$ cat config.mk
export PLATFORM = ihp-sg13g2
export DESIGN_NAME = cla_subtractor_pipe
export DESIGN_NICKNAME = d
export VERILOG_FILES = /design/src/rtl/cla_pkg.sv /design/src/rtl/cla_subtractor_pipe_kpg_cell.sv /design/src/rtl/cla_subtractor_pipe.sv
export SDC_FILE = /design/constraint.sdc
export NUM_CORES = 1
export LEC_CHECK = 0
export CAP_MARGIN = 0
export CORE_AREA = 20 20 198 201
export CTS_CLUSTER_SIZE = 7
export DETAILED_ROUTE_END_ITERATION = 6
export DIE_AREA = 0 0 218 221
export DONT_BUFFER_PORTS = 1
export GPL_ROUTABILITY_DRIVEN = 0
export GPL_TIMING_DRIVEN = 0
export PLACE_DENSITY = 0.78
export SKIP_CTS_REPAIR_TIMING = 1
export SYNTH_ARGS = -nofsm -noshare
export SYNTH_HDL_FRONTEND = slang
export SYNTH_SLANG_ARGS = --single-unit
$ cat constraint.sdc
create_clock -name clk -period 1.05 [get_ports clk]
set_clock_uncertainty 0.15 [all_clocks]
set_input_delay 0 -clock clk [delete_from_list [all_inputs] [get_ports clk]]
set_output_delay 0 -clock clk [all_outputs]
set_load 0.1 [all_outputs]
$ cat src/rtl/cla_pkg.sv
// Shared definitions for the pipelined carry-lookahead adder/subtractor pair.
// Carries the KPG (kill/propagate/generate) encoding, the default operand
// width and the latency helper, so that both datapaths agree on them.
package cla_pkg;

    // Two-bit KPG symbol carried through the prefix network
    typedef logic [1:0] kpg_t;

    localparam kpg_t KPG_K = 2'b00;
    localparam kpg_t KPG_P = 2'b01;
    localparam kpg_t KPG_G = 2'b10;

    localparam int CLA_DEFAULT_WIDTH = 16;

    // Input register + one register per prefix level + output register
    function automatic int cla_latency(input int w);
        return $clog2(w) + 2;
    endfunction

    // Classify a single bit position from its propagate/generate pair
    function automatic kpg_t kpg_encode(input logic p, input logic g);
        kpg_t sym;
        if (g) begin
            sym = KPG_G;
        end else if (p) begin
            sym = KPG_P;
        end else begin
            sym = KPG_K;
        end
        return sym;
    endfunction

endpackage

$ cat src/rtl/cla_subtractor_pipe_kpg_cell.sv
// One node of the parallel-prefix network: merges the KPG symbol of a
// higher span (hi) with the symbol of the span directly below it (lo).
module kpg_cell
    import cla_pkg::*;
(
    input  kpg_t hi,
    input  kpg_t lo,
    output kpg_t out
);

    // A kill or generate above decides the carry; a propagate defers to lo
    always_comb begin
        out = KPG_K;
        case (hi)
            KPG_G:   out = KPG_G;
            KPG_P:   out = lo;
            default: out = KPG_K;
        endcase
    end

endmodule

$ cat src/rtl/cla_subtractor_pipe.sv
// Pipelined Kogge-Stone subtractor: diff = a - b - bin, evaluated as
// a + ~b + ~bin through the same KPG prefix network as the CLA adder.
// One prefix level per stage, so a new operation may enter every cycle.
// Optional macro CLA_SUB_FLAGS_EN adds registered zero/neg/ovf flags;
// without it those outputs are constant 0 and no flag flops exist.
module cla_subtractor_pipe
    import cla_pkg::*;
#(
    parameter int WIDTH = CLA_DEFAULT_WIDTH
) (
    input  logic             clk,
    input  logic             rst_n,
    input  logic             in_valid,
    input  logic             stall,
    input  logic [WIDTH-1:0] a,
    input  logic [WIDTH-1:0] b,
    input  logic             bin,
    output logic             out_valid,
    output logic [WIDTH-1:0] diff,
    output logic             bout,
    output logic             zero,
    output logic             neg,
    output logic             ovf
);

    // WIDTH is expected to be a power of two, at least 4
    localparam int LEVELS = $clog2(WIDTH);
    localparam int LAT    = cla_latency(WIDTH);

    // Entry 0 of every KPG vector is the carry-in (bit -1); entry i+1 is bit i.
    // Index 0 of the outer dimension is the input register, index k is level k.
    kpg_t [LEVELS:0][WIDTH:0] kpg_q, kpg_d;
    logic [LEVELS:0][WIDTH-1:0] p_q, p_d;
    logic [LEVELS:0] cin_q, cin_d;
    kpg_t [LEVELS:1][WIDTH:0] lvl_comb;

    logic [LAT-1:0] valid_q, valid_d;

    logic [WIDTH-1:0] diff_q, diff_d, diff_calc;
    logic bout_q, bout_d, bout_calc;
    logic [WIDTH:0] carry;

    // Kogge-Stone combine network between consecutive prefix registers
    for (genvar k = 1; k <= LEVELS; k++) begin : g_level
        localparam int D = 1 << (k - 1);
        for (genvar j = 0; j <= WIDTH; j++) begin : g_bit
            if (j >= D) begin : g_cell
                kpg_cell u_cell (
                    .hi  (kpg_q[k-1][j]),
                    .lo  (kpg_q[k-1][j-D]),
                    .out (lvl_comb[k][j])
                );
            end else begin : g_pass
                assign lvl_comb[k][j] = kpg_q[k-1][j];
            end
        end
    end

    // Input register and prefix levels advance together unless stalled
    always_comb begin
        kpg_d = kpg_q;
        p_d   = p_q;
        cin_d = cin_q;
        if (!stall) begin
            kpg_d[0][0] = bin ? KPG_K : KPG_G;
            for (int i = 0; i < WIDTH; i++) begin
                kpg_d[0][i+1] = kpg_encode(a[i] ^ ~b[i], a[i] & ~b[i]);
            end
            p_d[0]   = a ^ ~b;
            cin_d[0] = ~bin;
            for (int k = 1; k <= LEVELS; k++) begin
                kpg_d[k] = lvl_comb[k];
                p_d[k]   = p_q[k-1];
                cin_d[k] = cin_q[k-1];
            end
        end
    end

    // Resolve carries; entry WIDTH may still read P because its span stops
    // just short of the carry-in, so a remaining P takes the delayed cin
    always_comb begin
        carry = '0;
        for (int j = 0; j <= WIDTH; j++) begin
            carry[j] = (kpg_q[LEVELS][j] == KPG_G) |
                       ((kpg_q[LEVELS][j] == KPG_P) & cin_q[LEVELS]);
        end
        diff_calc = p_q[LEVELS] ^ carry[WIDTH-1:0];
        bout_calc = ~carry[WIDTH];
    end

    // Output register holds the previous result while stalled
    always_comb begin
        diff_d = diff_q;
        bout_d = bout_q;
        if (!stall) begin
            diff_d = diff_calc;
            bout_d = bout_calc;
        end
    end

    // Valid shift register mirrors the data stages one-for-one
    always_comb begin
        valid_d = valid_q;
        if (!stall) begin
            valid_d = {valid_q[LAT-2:0], in_valid};
        end
    end

    // All datapath and valid state clears immediately on reset
    always_ff @(posedge clk or negedge rst_n) begin
        if (!rst_n) begin
            kpg_q   <= '0;
            p_q     <= '0;
            cin_q   <= '0;
            valid_q <= '0;
            diff_q  <= '0;
            bout_q  <= 1'b0;
        end else begin
            kpg_q   <= kpg_d;
            p_q     <= p_d;
            cin_q   <= cin_d;
            valid_q <= valid_d;
            diff_q  <= diff_d;
            bout_q  <= bout_d;
        end
    end

    assign out_valid = valid_q[LAT-1];
    assign diff      = diff_q;
    assign bout      = bout_q;

`ifdef CLA_SUB_FLAGS_EN

    // Operand sign bits travel with the data so overflow can be judged
    // against the final difference
    logic [LEVELS:0] msb_a_q, msb_a_d;
    logic [LEVELS:0] msb_b_q, msb_b_d;
    logic zero_q, zero_d;
    logic neg_q, neg_d;
    logic ovf_q, ovf_d;

    // Sign-bit delay line and flag computation, frozen by stall
    always_comb begin
        msb_a_d = msb_a_q;
        msb_b_d = msb_b_q;
        zero_d  = zero_q;
        neg_d   = neg_q;
        ovf_d   = ovf_q;
        if (!stall) begin
            msb_a_d = {msb_a_q[LEVELS-1:0], a[WIDTH-1]};
            msb_b_d = {msb_b_q[LEVELS-1:0], b[WIDTH-1]};
            zero_d  = (diff_calc == '0);
            neg_d   = diff_calc[WIDTH-1];
            ovf_d   = (msb_a_q[LEVELS] != msb_b_q[LEVELS]) &&
                      (diff_calc[WIDTH-1] != msb_a_q[LEVELS]);
        end
    end

    // Flag registers share the datapath reset behaviour
    always_ff @(posedge clk or negedge rst_n) begin
        if (!rst_n) begin
            msb_a_q <= '0;
            msb_b_q <= '0;
            zero_q  <= 1'b0;
            neg_q   <= 1'b0;
            ovf_q   <= 1'b0;
        end else begin
            msb_a_q <= msb_a_d;
            msb_b_q <= msb_b_d;
            zero_q  <= zero_d;
            neg_q   <= neg_d;
            ovf_q   <= ovf_d;
        end
    end

    assign zero = zero_q;
    assign neg  = neg_q;
    assign ovf  = ovf_q;

`else

    assign zero = 1'b0;
    assign neg  = 1'b0;
    assign ovf  = 1'b0;

`endif

endmodule

After elaboration in Yosys (flattened, before gate mapping):

Index checks and enable logic that the tools add are counted.

* input port bits: 37
* output and inout port bits: 21
* register bits: 278
* logic and storage cells: 407

* eq/ne operators: 140
* multiplexer cells: 86
* bitwise operators: 87

Operators with widths (count)
* case mux 2 bit (2 select lines): 53
* == test 2 x 1 -> 1 bit, second input constant: 70
* == test 2 bit, second input constant: 70
* two-way mux 2 bit: 17
* bitwise AND 1 bit: 33
* bitwise XOR 16 bit: 2
* NOT 1 bit: 18
* bitwise OR 1 bit: 17
* two-way mux 1 bit: 16
* NOT 16 bit: 1
* bitwise XOR 1 bit: 16

Logic depth before layout (Yosys ltp):

Gate-level depths: netlist of run 1.

* depth after elaboration: 4
* depth in mapped cells: 5
* mapped depth without buffers: 3

Cells and area by module:

Synthesis of run 1 repeated with hierarchy kept, for this count alone.

* cells, all modules: 933
* area total of the unflattened synthesis: 21434.8 µm²

Modules (own cells, without submodules)
* cla_subtractor_pipe: instances 1, seq. area each 12345.2 µm², cells an instance 721, area each 19126.8 µm²
* kpg_cell: instances 53, seq. area each 0.0 µm², cells an instance 4, area each 43.5 µm²

Worst setup path after synthesis of run 1:

OpenSTA, ideal clock, no wires.

* path kind: reg-to-reg
* start: reg, netlist name valid_q[5]
* end: reg valid_q[5]
* setup time: 124 ps
* path slack: 168 ps
* path buffers: 0
* required time: 776 ps
* stages on the path, launching flop included: 2
* period minus slack after synthesis: 882 ps
* arrival time: 608 ps
* cells stage by stage: dfrbpq_1 > mux2_1

RTL lines
* to (signal assigned): RTL line cla_subtractor_pipe.sv:122 `valid_q <= valid_d;`
* to (decl): RTL line cla_subtractor_pipe.sv:37 `logic [LAT-1:0] valid_q, valid_d;`

Worst setup path after layout of run 1:

* start: in stall
* end: reg kpg_q[139] (netlist bit)

RTL lines
* from (decl): RTL line cla_subtractor_pipe.sv:14 `input logic stall,`
* to (signal assigned): RTL line cla_subtractor_pipe.sv:119 `kpg_q <= kpg_d;`
* to (decl): RTL line cla_subtractor_pipe.sv:32 `kpg_t [LEVELS:0][WIDTH:0] kpg_q, kpg_d;`

No word-level cell between the ends.

==> impl_metrics.tcl, run 1 <==
set metrics [dict create \
    status "finished, violations left" \
    violations "negative hold slack" \
    synth_area_um2 18140 \
    grt_max_degree 227 \
    finalWirelength_mm 35.45 \
    gr-usage-all-layers_pct 9.461 \
    h-tree-depth 3 \
    final_max_slew_viol_count 0 \
    hold_ws_ns -0.3058 \
    drtAntennaViolNets 0 \
    critical_path_class "input pin to flop" \
    r2r-end "diff[7]" \
    startpoint "stall" \
    nets 1077 \
    via_per_inst 6.757 \
    yosys.area.top_type "dfrbpq_1" \
    yosys-top-cells-area "dfrbpq_1 (61%), mux2_1 (7.6%), o21ai_1 (4.9%)" \
    cts_buffers 42 \
    die_height_um 221 \
    fin_crit_sh_pct 99.09 \
    n_tap_cell 0 \
    clkTransAtPathRegs_ns 0.02 \
    power.share.sequential_pct 57.5 \
    worst_pin_slew_ns 0.4503 \
    num_rows 47 \
    grt_pass1_wl_mm 51.13 \
    grt_pass1_vias 6838 \
    drive_above_1_share_pct 8.891 \
    netlist_instances 894 \
    hold_viol 227 \
    switching_share_pct 19.50 \
    worstSetupStartpointType "input pin" \
    ys_seq_elements 226 \
    areaGrowthSynthToFinish_pct 18.46 \
    reg2reg_from "diff[7]" \
    vias 7068 \
    power.total_mw 25.43 \
    dr.pass1.iters 5 \
    synth_top_area_share_pct 61.03 \
    finalSetupTns_ns 0 \
    core_um2 31550 \
    p_comb_share_pct 7.0 \
    reg2regPathDepth 2 \
    worstHoldPathType "input pin to asynchronous set/reset pin" \
    port_buffers 0 \
    switchingPower_mw 4.957 \
    p_leak_nw 837.5 \
    fin_crit_ns 1.040 \
    seq_area_frac_synth_pct 61.03 \
    layout.cells.most_common_list "dfrbpq_1 (226), inv_1 (102), nand2_1 (97), o21ai_1 (97), mux2_1 (76)" \
    clkLatencyLatePin_ns 0.30 \
    dieWidth_um 218 \
    final_common_cell "dfrbpq_1" \
    setup_viol 0 \
    vdd_drop_max_v 0.01202 \
    clk_path_buf_depth 3 \
    cp.arrival_ns 1.07 \
    synth_cell_type_count 23 \
    die_area_um2 48180 \
    cts.sinks 226 \
    crit_fanout 8 \
    crit_path_end "kpg_q[139]" \
    worst_setup_path_end_kind "flop" \
    synth_area_per_cell_um2 20.29 \
    initial_core_util_pct 57.50 \
    p_clk_share_pct 35.5 \
    maxCapViolations 0 \
    required_ns 1.08 \
    insertedDiodeCount 0 \
    internal_power_mw 20.47 \
    antenna_found_initial 0 \
    rrSetupSlack_ns 0.10 \
    powerDensity_nw_per_um2 1183 \
    max_freq_mhz 961.1 \
    ys_warn_count 1 \
    drv_fanout 0 \
    wl_per_cell_um 33.89 \
    cts_root_buffer "buf_8" \
    rsz0062_at_grt "no" \
    drt_first_iter_violations 523 \
    fin_util_pct 68.11 \
    dp_hpwl_mm 25.02 \
    overflow 0 \
    cts_tree "done" \
    drc 0 \
    maxSlewHeadroom_pct 82.04 \
    pin_count 58 \
]
## through the flow
| stage | instances | hold WS (ns) | area [um^2] | setup slack [ns] |
|---|---|---|---|---|
| floorplan | 896 | -0.07783 | 18160 | 0.1684 |
| global placement | 896 | -0.07400 | 18160 | 0.1410 |
| detailed placement | 937 | -0.07422 | 18450 | -0.5481 |
| CTS | 987 | -0.3890 | 20530 | -0.2285 |
| global route | 1046 | -0.1296 | 21490 | 0.001324 |
| finish | 1046 | -0.3058 | 21490 | 0.009553 |
## area by class of cell
type | count | area, um^2
fillers | 1278 | 10060
tie cells | 3 | 21.77
clock buffers | 50 | 2072
inverters | 103 | 573.4
repair buffers | 100 | 1263
flip-flops and latches | 226 | 11070
multi-input cells | 520 | 5509
plain buffers | 44 | 981.6
## routing by layer
metal | vias to the layer above | wire length [um] | global-route usage (%)
Metal2 | 3298 | 17790 | 23.15
Metal4 | 4 | 1820 | 0.2412
Metal3 | 256 | 15780 | 15.39
Metal1 | 3510 | - | -
Metal5 | - | 58 | 0
## logic make-up after synthesis
logic type                share of synthesized area, %
DFF                                              61.03
and+or+nand+nor                                  9.492
AOI/OAI and AO/OA                                10.70
buffers and inverters                            8.572
muxes                                            7.602
xor gates and xnor gates                         2.561
other                                          0.04001
## worst max-delay path, stage by stage
cell    delay, ns
buf_16       0.06
buf_16       0.08
buf_2        0.27
buf_16       0.16
buf_1        0.26
mux2_1       0.23
## Yosys cell counts
cell      number
nand3_1       48
buf_1          3
buf_8         12
buf_2          4
nand4_1        1
inv_8          1
tielo          1
nand2b_1      16
buf_16         9
nor3_1        14
a22oi_1       51
nand3b_1       4
mux2_1        76
nor2_1         3
xor2_1        16
buf_4         16
a21oi_1       56
nor2b_1       25
inv_1        102
nand2_1       97
dfrbpq_1     226
o21ai_1       97
xnor2_1       16
## power by group through the flow
stage | Clock, mW | Sequential [mW] | Combinational [mW]
finish | 9.02 | 14.6 | 1.79
global route | 9.33 | 14.7 | 1.95
CTS | 9.01 | 14.6 | 1.63
detailed placement | 0 | 14.7 | 1.61
global placement | 0 | 14.7 | 1.50
floorplan | 0 | 14.4 | 1.24
## state kept, by name, summed over array words and instances (netlist names)
register,count
bout,1
cin_q,4
diff,16
kpg_q,119
p_q,80
valid_q,6
## how the worst min path moves through the flow
stage | depth (start not counted) | slack [ns] | endpoint
2_1_floorplan | 1 | -0.08 | cin_q[0]
3_3_place_gp | 1 | -0.07 | cin_q[0]
3_5_place_dp | 1 | -0.07 | cin_q[0]
4_1_cts | 1 | -0.39 | cin_q[0]
5_1_grt | 0 | -0.13 | valid_q[0]
6_report | 0 | -0.31 | p_q[45]
Power figures use the tool's default switching activity.
==> run 2: changes to the inputs <==
--- a/config.mk
+++ b/config.mk
@@ -6,15 +6,17 @@
 export NUM_CORES = 1
 export LEC_CHECK = 0
 export CAP_MARGIN = 0
-export CORE_AREA = 20 20 198 201
+export CORE_AREA = 18 18 196 199
+export CTS_BUF_LIST = sg13g2_buf_4
 export CTS_CLUSTER_SIZE = 7
 export DETAILED_ROUTE_END_ITERATION = 6
-export DIE_AREA = 0 0 218 221
+export DIE_AREA = 0 0 214 217
 export DONT_BUFFER_PORTS = 1
 export GPL_ROUTABILITY_DRIVEN = 0
 export GPL_TIMING_DRIVEN = 0
 export PLACE_DENSITY = 0.78
 export SKIP_CTS_REPAIR_TIMING = 1
+export SKIP_LAST_GASP = 1
 export SYNTH_ARGS = -nofsm -noshare
 export SYNTH_HDL_FRONTEND = slang
 export SYNTH_SLANG_ARGS = --single-unit
==> run 2 against run 1 <==
Die area is 3.6% lower. Combinational power about the same. Worst hold slack got worse by 0.095 ns. Largest cell class unchanged. Non-clock buffer count rose by 4. The flow still finishes with violations (negative hold slack).
==> impl_metrics.tcl, run 2 (synthesized netlist as in run 1, its figures left out) <==
set metrics [dict create \
    status "finished, violations left" \
    violations "negative hold slack" \
    path_buf_inv 4 \
    hold_ws_ns -0.4008 \
    vias 7080 \
    drv_fanout 0 \
    reg2reg_from "diff[14]" \
    fin_crit_sh_pct 97.12 \
    core_um2 31550 \
    critical_path_class "input pin to flop" \
    powerDensity_nw_per_um2 991.2 \
    areaGrowthSynthToFinish_pct 12.06 \
    slowest_stage "dlygate4sd3_1" \
    cp.arrival_ns 1.11 \
    pin_count 58 \
    grtUsagemetal4_pct 0.07449 \
    dr.pass1.iters 4 \
    grt_use_metal3_pct 15.76 \
    busiest_layer "Metal2" \
    r2r-end "diff[14]" \
    cts.sinks 226 \
    die_height_um 217 \
    timing.critical_path.mode_cell "dlygate4sd3_1" \
    final_common_cell "dfrbpq_1" \
    grt_pass1_wl_mm 50.10 \
    port_buffers 0 \
    insertedDiodeCount 0 \
    gr-usage-all-layers_pct 9.460 \
    max_freq_mhz 980.6 \
    worstPathCellList "buf_16 > dlygate4sd3_1 > buf_2 > dlygate4sd3_1 > a21oi_1 > a22oi_1" \
    metal3_length_mm 15.50 \
    rrSetupSlack_ns 0.09 \
    finalSetupTns_ns 0 \
    overflow 0 \
    finalWirelength_mm 34.55 \
    drt-metal2-wl_mm 17.77 \
    n_tap_cell 0 \
    p_leak_nw 853.0 \
    cts_buffers 47 \
    dieWidth_um 214 \
    fin_util_pct 64.43 \
    clkLatencyLatePin_ns 0.37 \
    clk_path_buf_depth 3 \
    maxCapViolations 0 \
    drt_first_iter_violations 447 \
    max_stage_delay_ns 0.39 \
    setup_viol 0 \
    wl_per_cell_um 32.26 \
    required_ns 1.14 \
    grtUsagemetal2_pct 22.62 \
    fin_crit_ns 1.020 \
    fillers 1429 \
    clkTransAtPathRegs_ns 0.05 \
    dp_hpwl_mm 24.84 \
    maxSlewHeadroom_pct 82.09 \
    drive_above_1_share_pct 9.150 \
    grt_max_degree 227 \
    via_per_inst 6.611 \
    die_area_um2 46440 \
    reg2regPathDepth 2 \
    cts_tree "done" \
    worstHoldPathType "input pin to asynchronous set/reset pin" \
    top_register "kpg_q" \
    grt_pass1_vias 6881 \
    num_rows 47 \
    crit_family "buffers and inverters" \
    crit_fanout 7 \
    final_max_slew_viol_count 0 \
    largest_reg_flops 119 \
    dr_wl_metal4_mm 1.282 \
    worst_setup_path_end_kind "flop" \
    worstSetupStartpointType "input pin" \
    startpoint "stall" \
    layout.cells.most_common_list "dfrbpq_1 (224), inv_1 (120), nand2_1 (97), o21ai_1 (97), mux2_1 (76)" \
    worst_pin_slew_ns 0.4491 \
    drc 0 \
    crit_path_end "kpg_q[65]" \
    nets 1086 \
    h-tree-depth 3 \
    cp.depth 6 \
    cts_root_buffer "buf_4" \
    rsz0062_at_grt "no" \
    initial_core_util_pct 57.50 \
    hold_viol 227 \
    antenna_found_initial 0 \
    drtAntennaViolNets 0 \
    vdd_drop_max_v 0.008455 \
]
-- run 2: cell count changes in the layout (fill, tap and decap cells not counted), sizes merged --
cell	previous run	this run
inv	103	125
dlygate4sd3	59	63
buf	135	134
-- run 2: how the worst min path moves through the flow --
| stage | from | endpoint | slack [ns] | depth (start not counted) |
|---|---|---|---|---|
| 4_1_cts | bin | cin_q[0] | -0.45 | 1 |
| 6_report | rst_n | p_q[22] | -0.40 | 0 |
| 3_3_place_gp | bin | cin_q[0] | -0.07 | 1 |
| 3_5_place_dp | bin | cin_q[0] | -0.07 | 1 |
| 2_1_floorplan | bin | cin_q[0] | -0.08 | 1 |
| 5_1_grt | rst_n | p_q[22] | -0.30 | 0 |
-- run 2: metal layers --
layer | vias to the layer above | part of all wire (%)
Metal1 | 3532 | -
Metal2 | 3348 | 51
Metal3 | 200 | 45
Metal4 | 0 | 3.7
Metal5 | - | 0
-- run 2: power by group --
group	switching [mW]	internal (mW)
logic	0.819	0.965
clock network	2.02	1.79
registers	1.37	13.2
-- run 2: metrics by stage --
stage | total power, mW | cells | setup slack (ns) | instance area [um^2] | hold slack, ns
2_1_floorplan | 15.69 | 896 | 0.1684 | 18160 | -0.07783
3_3_place_gp | 16.17 | 896 | 0.1404 | 18160 | -0.07381
3_5_place_dp | 16.30 | 937 | -0.5357 | 18450 | -0.07425
4_1_cts | 19.98 | 1008 | -0.1779 | 19300 | -0.4546
5_1_grt | 20.78 | 1071 | 0.002575 | 20330 | -0.2964
6_report | 20.15 | 1071 | 0.03019 | 20330 | -0.4008
-- run 2: layout make-up --
class	instances	area (um^2)	area share, %
Sequential cell	226	11080	54.48
Multi-Input combinational cell	520	5509	27.09
Timing Repair Buffer	104	1328	6.533
Tie cell	3	21.77	0.1071
Buffer	44	981.6	4.828
Clock inverter	22	130.6	0.6426
Inverter	103	573.4	2.820
Clock buffer	49	711.2	3.498
-- run 2: worst reg2reg max path: stages, from the launching register on --
cell,delay (ns)
dfrbpq_1,0.47
nand2_1,0.14
o21ai_1,0.07
==> run 3: changes to the inputs <==
--- a/config.mk
+++ b/config.mk
@@ -15,6 +15,7 @@
 export GPL_ROUTABILITY_DRIVEN = 0
 export GPL_TIMING_DRIVEN = 0
 export PLACE_DENSITY = 0.78
+export REMOVE_ABC_BUFFERS = 1
 export SKIP_CTS_REPAIR_TIMING = 1
 export SKIP_LAST_GASP = 1
 export SYNTH_ARGS = -nofsm -noshare
==> run 3 against run 2 <==
The run still ends with negative hold slack unresolved. Critical path depth shrank 3. Worst hold slack got worse by 0.0022 ns. Routed wire length shrank 25%. Core utilization shrank 1.5 points. Maximum frequency shrank 1.1%. Sequential power about the same. Clock power decreased by 2%. Global-route usage decreased by 2.8 points. Largest cell class unchanged.
==> impl_metrics.tcl, run 3 (synthesized netlist as in run 1, its figures left out) <==
set metrics [dict create \
    status "finished, violations left" \
    violations "negative hold slack" \
    fin_util_pct 62.96 \
    setup_viol 0 \
    fin_crit_ns 1.031 \
    dieWidth_um 214 \
    initial_core_util_pct 57.50 \
    hold_ws_ns -0.4030 \
    drtAntennaViolNets 0 \
    crit_fanout 4 \
    switching_share_pct 19.27 \
    critical_path_class "flop to flop" \
    clkLatencyLatePin_ns 0.37 \
    drc 0 \
    fin_crit_sh_pct 98.20 \
    fillers 1463 \
    final_common_cell "dfrbpq_1" \
    grt_pass1_wl_mm 37.79 \
    pin_count 58 \
    p_leak_nw 871.9 \
    n_tap_cell 0 \
    die_area_um2 46440 \
    cts_buffers 46 \
    dr.pass1.iters 5 \
    drive_above_1_share_pct 7.507 \
    layout.cells.most_common_list "dfrbpq_1 (209), inv_1 (118), dlygate4sd3_1 (106)" \
    worstHoldPathType "input pin to asynchronous set/reset pin" \
    cts_tree "done" \
    reg2regPathDepth 3 \
    cts.sinks 226 \
    switchingPower_mw 3.862 \
    areaGrowthSynthToFinish_pct 9.501 \
    drt_first_iter_violations 406 \
    gr-usage-all-layers_pct 6.658 \
    overflow 0 \
    via_per_inst 6.147 \
    internal_power_mw 16.18 \
    worst_setup_path_end_kind "flop" \
    power.share.sequential_pct 72.6 \
    p_clk_share_pct 18.6 \
    top_register "kpg_q" \
    antenna_found_initial 0 \
    drv_fanout 0 \
    finalSetupTns_ns 0 \
    cts_root_buffer "buf_4" \
    worst_pin_slew_ns 0.4370 \
    worstSetupStartpointType "flop" \
    core_um2 31550 \
    cp.arrival_ns 1.13 \
    pre_cts_slack_ns -0.4532 \
    required_ns 1.15 \
    grt_pass1_vias 6155 \
    die_height_um 217 \
    postLayoutSetupSlackWorst_ns 0.01889 \
    maxCapViolations 0 \
    maxSlewHeadroom_pct 82.57 \
    insertedDiodeCount 0 \
    clk_path_buf_depth 3 \
    powerDensity_nw_per_um2 1009 \
    h-tree-depth 3 \
    dp_hpwl_mm 15.08 \
    hold_viol 396 \
    vias 6387 \
    nets 1053 \
    grt_max_degree 314 \
    power.total_mw 20.04 \
    max_freq_mhz 969.8 \
    vdd_drop_max_v 0.01036 \
    p_comb_share_pct 8.7 \
    final_max_slew_viol_count 0 \
    clkTransAtPathRegs_ns 0.05 \
    wl_per_cell_um 24.79 \
    port_buffers 0 \
    finalWirelength_mm 25.75 \
    largest_reg_flops 119 \
    num_rows 47 \
]
[run 3: metrics by stage]
step	cell area (um^2)	hold slack [ns]	instances
global route	19870	-0.3288	1039
global placement	17180	-0.07695	852
floorplan	17180	-0.07783	852
CTS	18100	-0.4706	934
detailed placement	17250	-0.07333	863
finish	19870	-0.4030	1039
[run 3: final cells by class]
| class | instances | area [um^2] | share of cell area [%] |
|---|---|---|---|
| clock buffer | 49 | 711.2 | 3.580 |
| clock inverter | 22 | 130.6 | 0.6576 |
| inverter | 103 | 573.4 | 2.886 |
| multi-input combinational | 520 | 5509 | 27.73 |
| sequential | 226 | 11100 | 55.89 |
| tie | 3 | 21.77 | 0.1096 |
| timing repair buffer | 116 | 1818 | 9.152 |
[run 3: critical path, cell delays in order, from the launching register on]
cell and delay [ns]:
dfrbpq_1 0.20, inv_1 0.06, o21ai_1 0.11, dlygate4sd3_1 0.40
[run 3: power by group through the flow]
stage | clock (mW) | combinational [mW] | sequential (mW)
final | 3.73 | 1.75 | 14.6
after global routing | 4.15 | 1.95 | 14.7
after CTS | 3.80 | 1.19 | 14.5
after detailed placement | 0 | 1.18 | 14.7
after global placement | 0 | 1.13 | 14.7
after floorplan | 0 | 1.01 | 14.4
[run 3: worst paths after layout]
| path | start | endpoint | slack, ns |
|---|---|---|---|
| max | p_q[3] | p_q[19] | 0.02 |
| max in group asynchronous | rst_n | p_q[70] | 0.86 |
| min reg2reg | p_q[28] | p_q[28] | 0.15 |
| min in group clk | stall | kpg_q[25] | -0.40 |
| min | rst_n | diff[7] | -0.40 |
| max reg2reg | p_q[3] | p_q[19] | 0.02 |
[run 3: metal layers]
metal / vias up / routed length (um) / GRT usage (%)
Metal1: 3460 / - / -
Metal4: 3 / 721 / 0.07449
Metal2: 2817 / 13810 / 16.25
Metal3: 107 / 11160 / 10.81
Metal5: - / 61 / 0
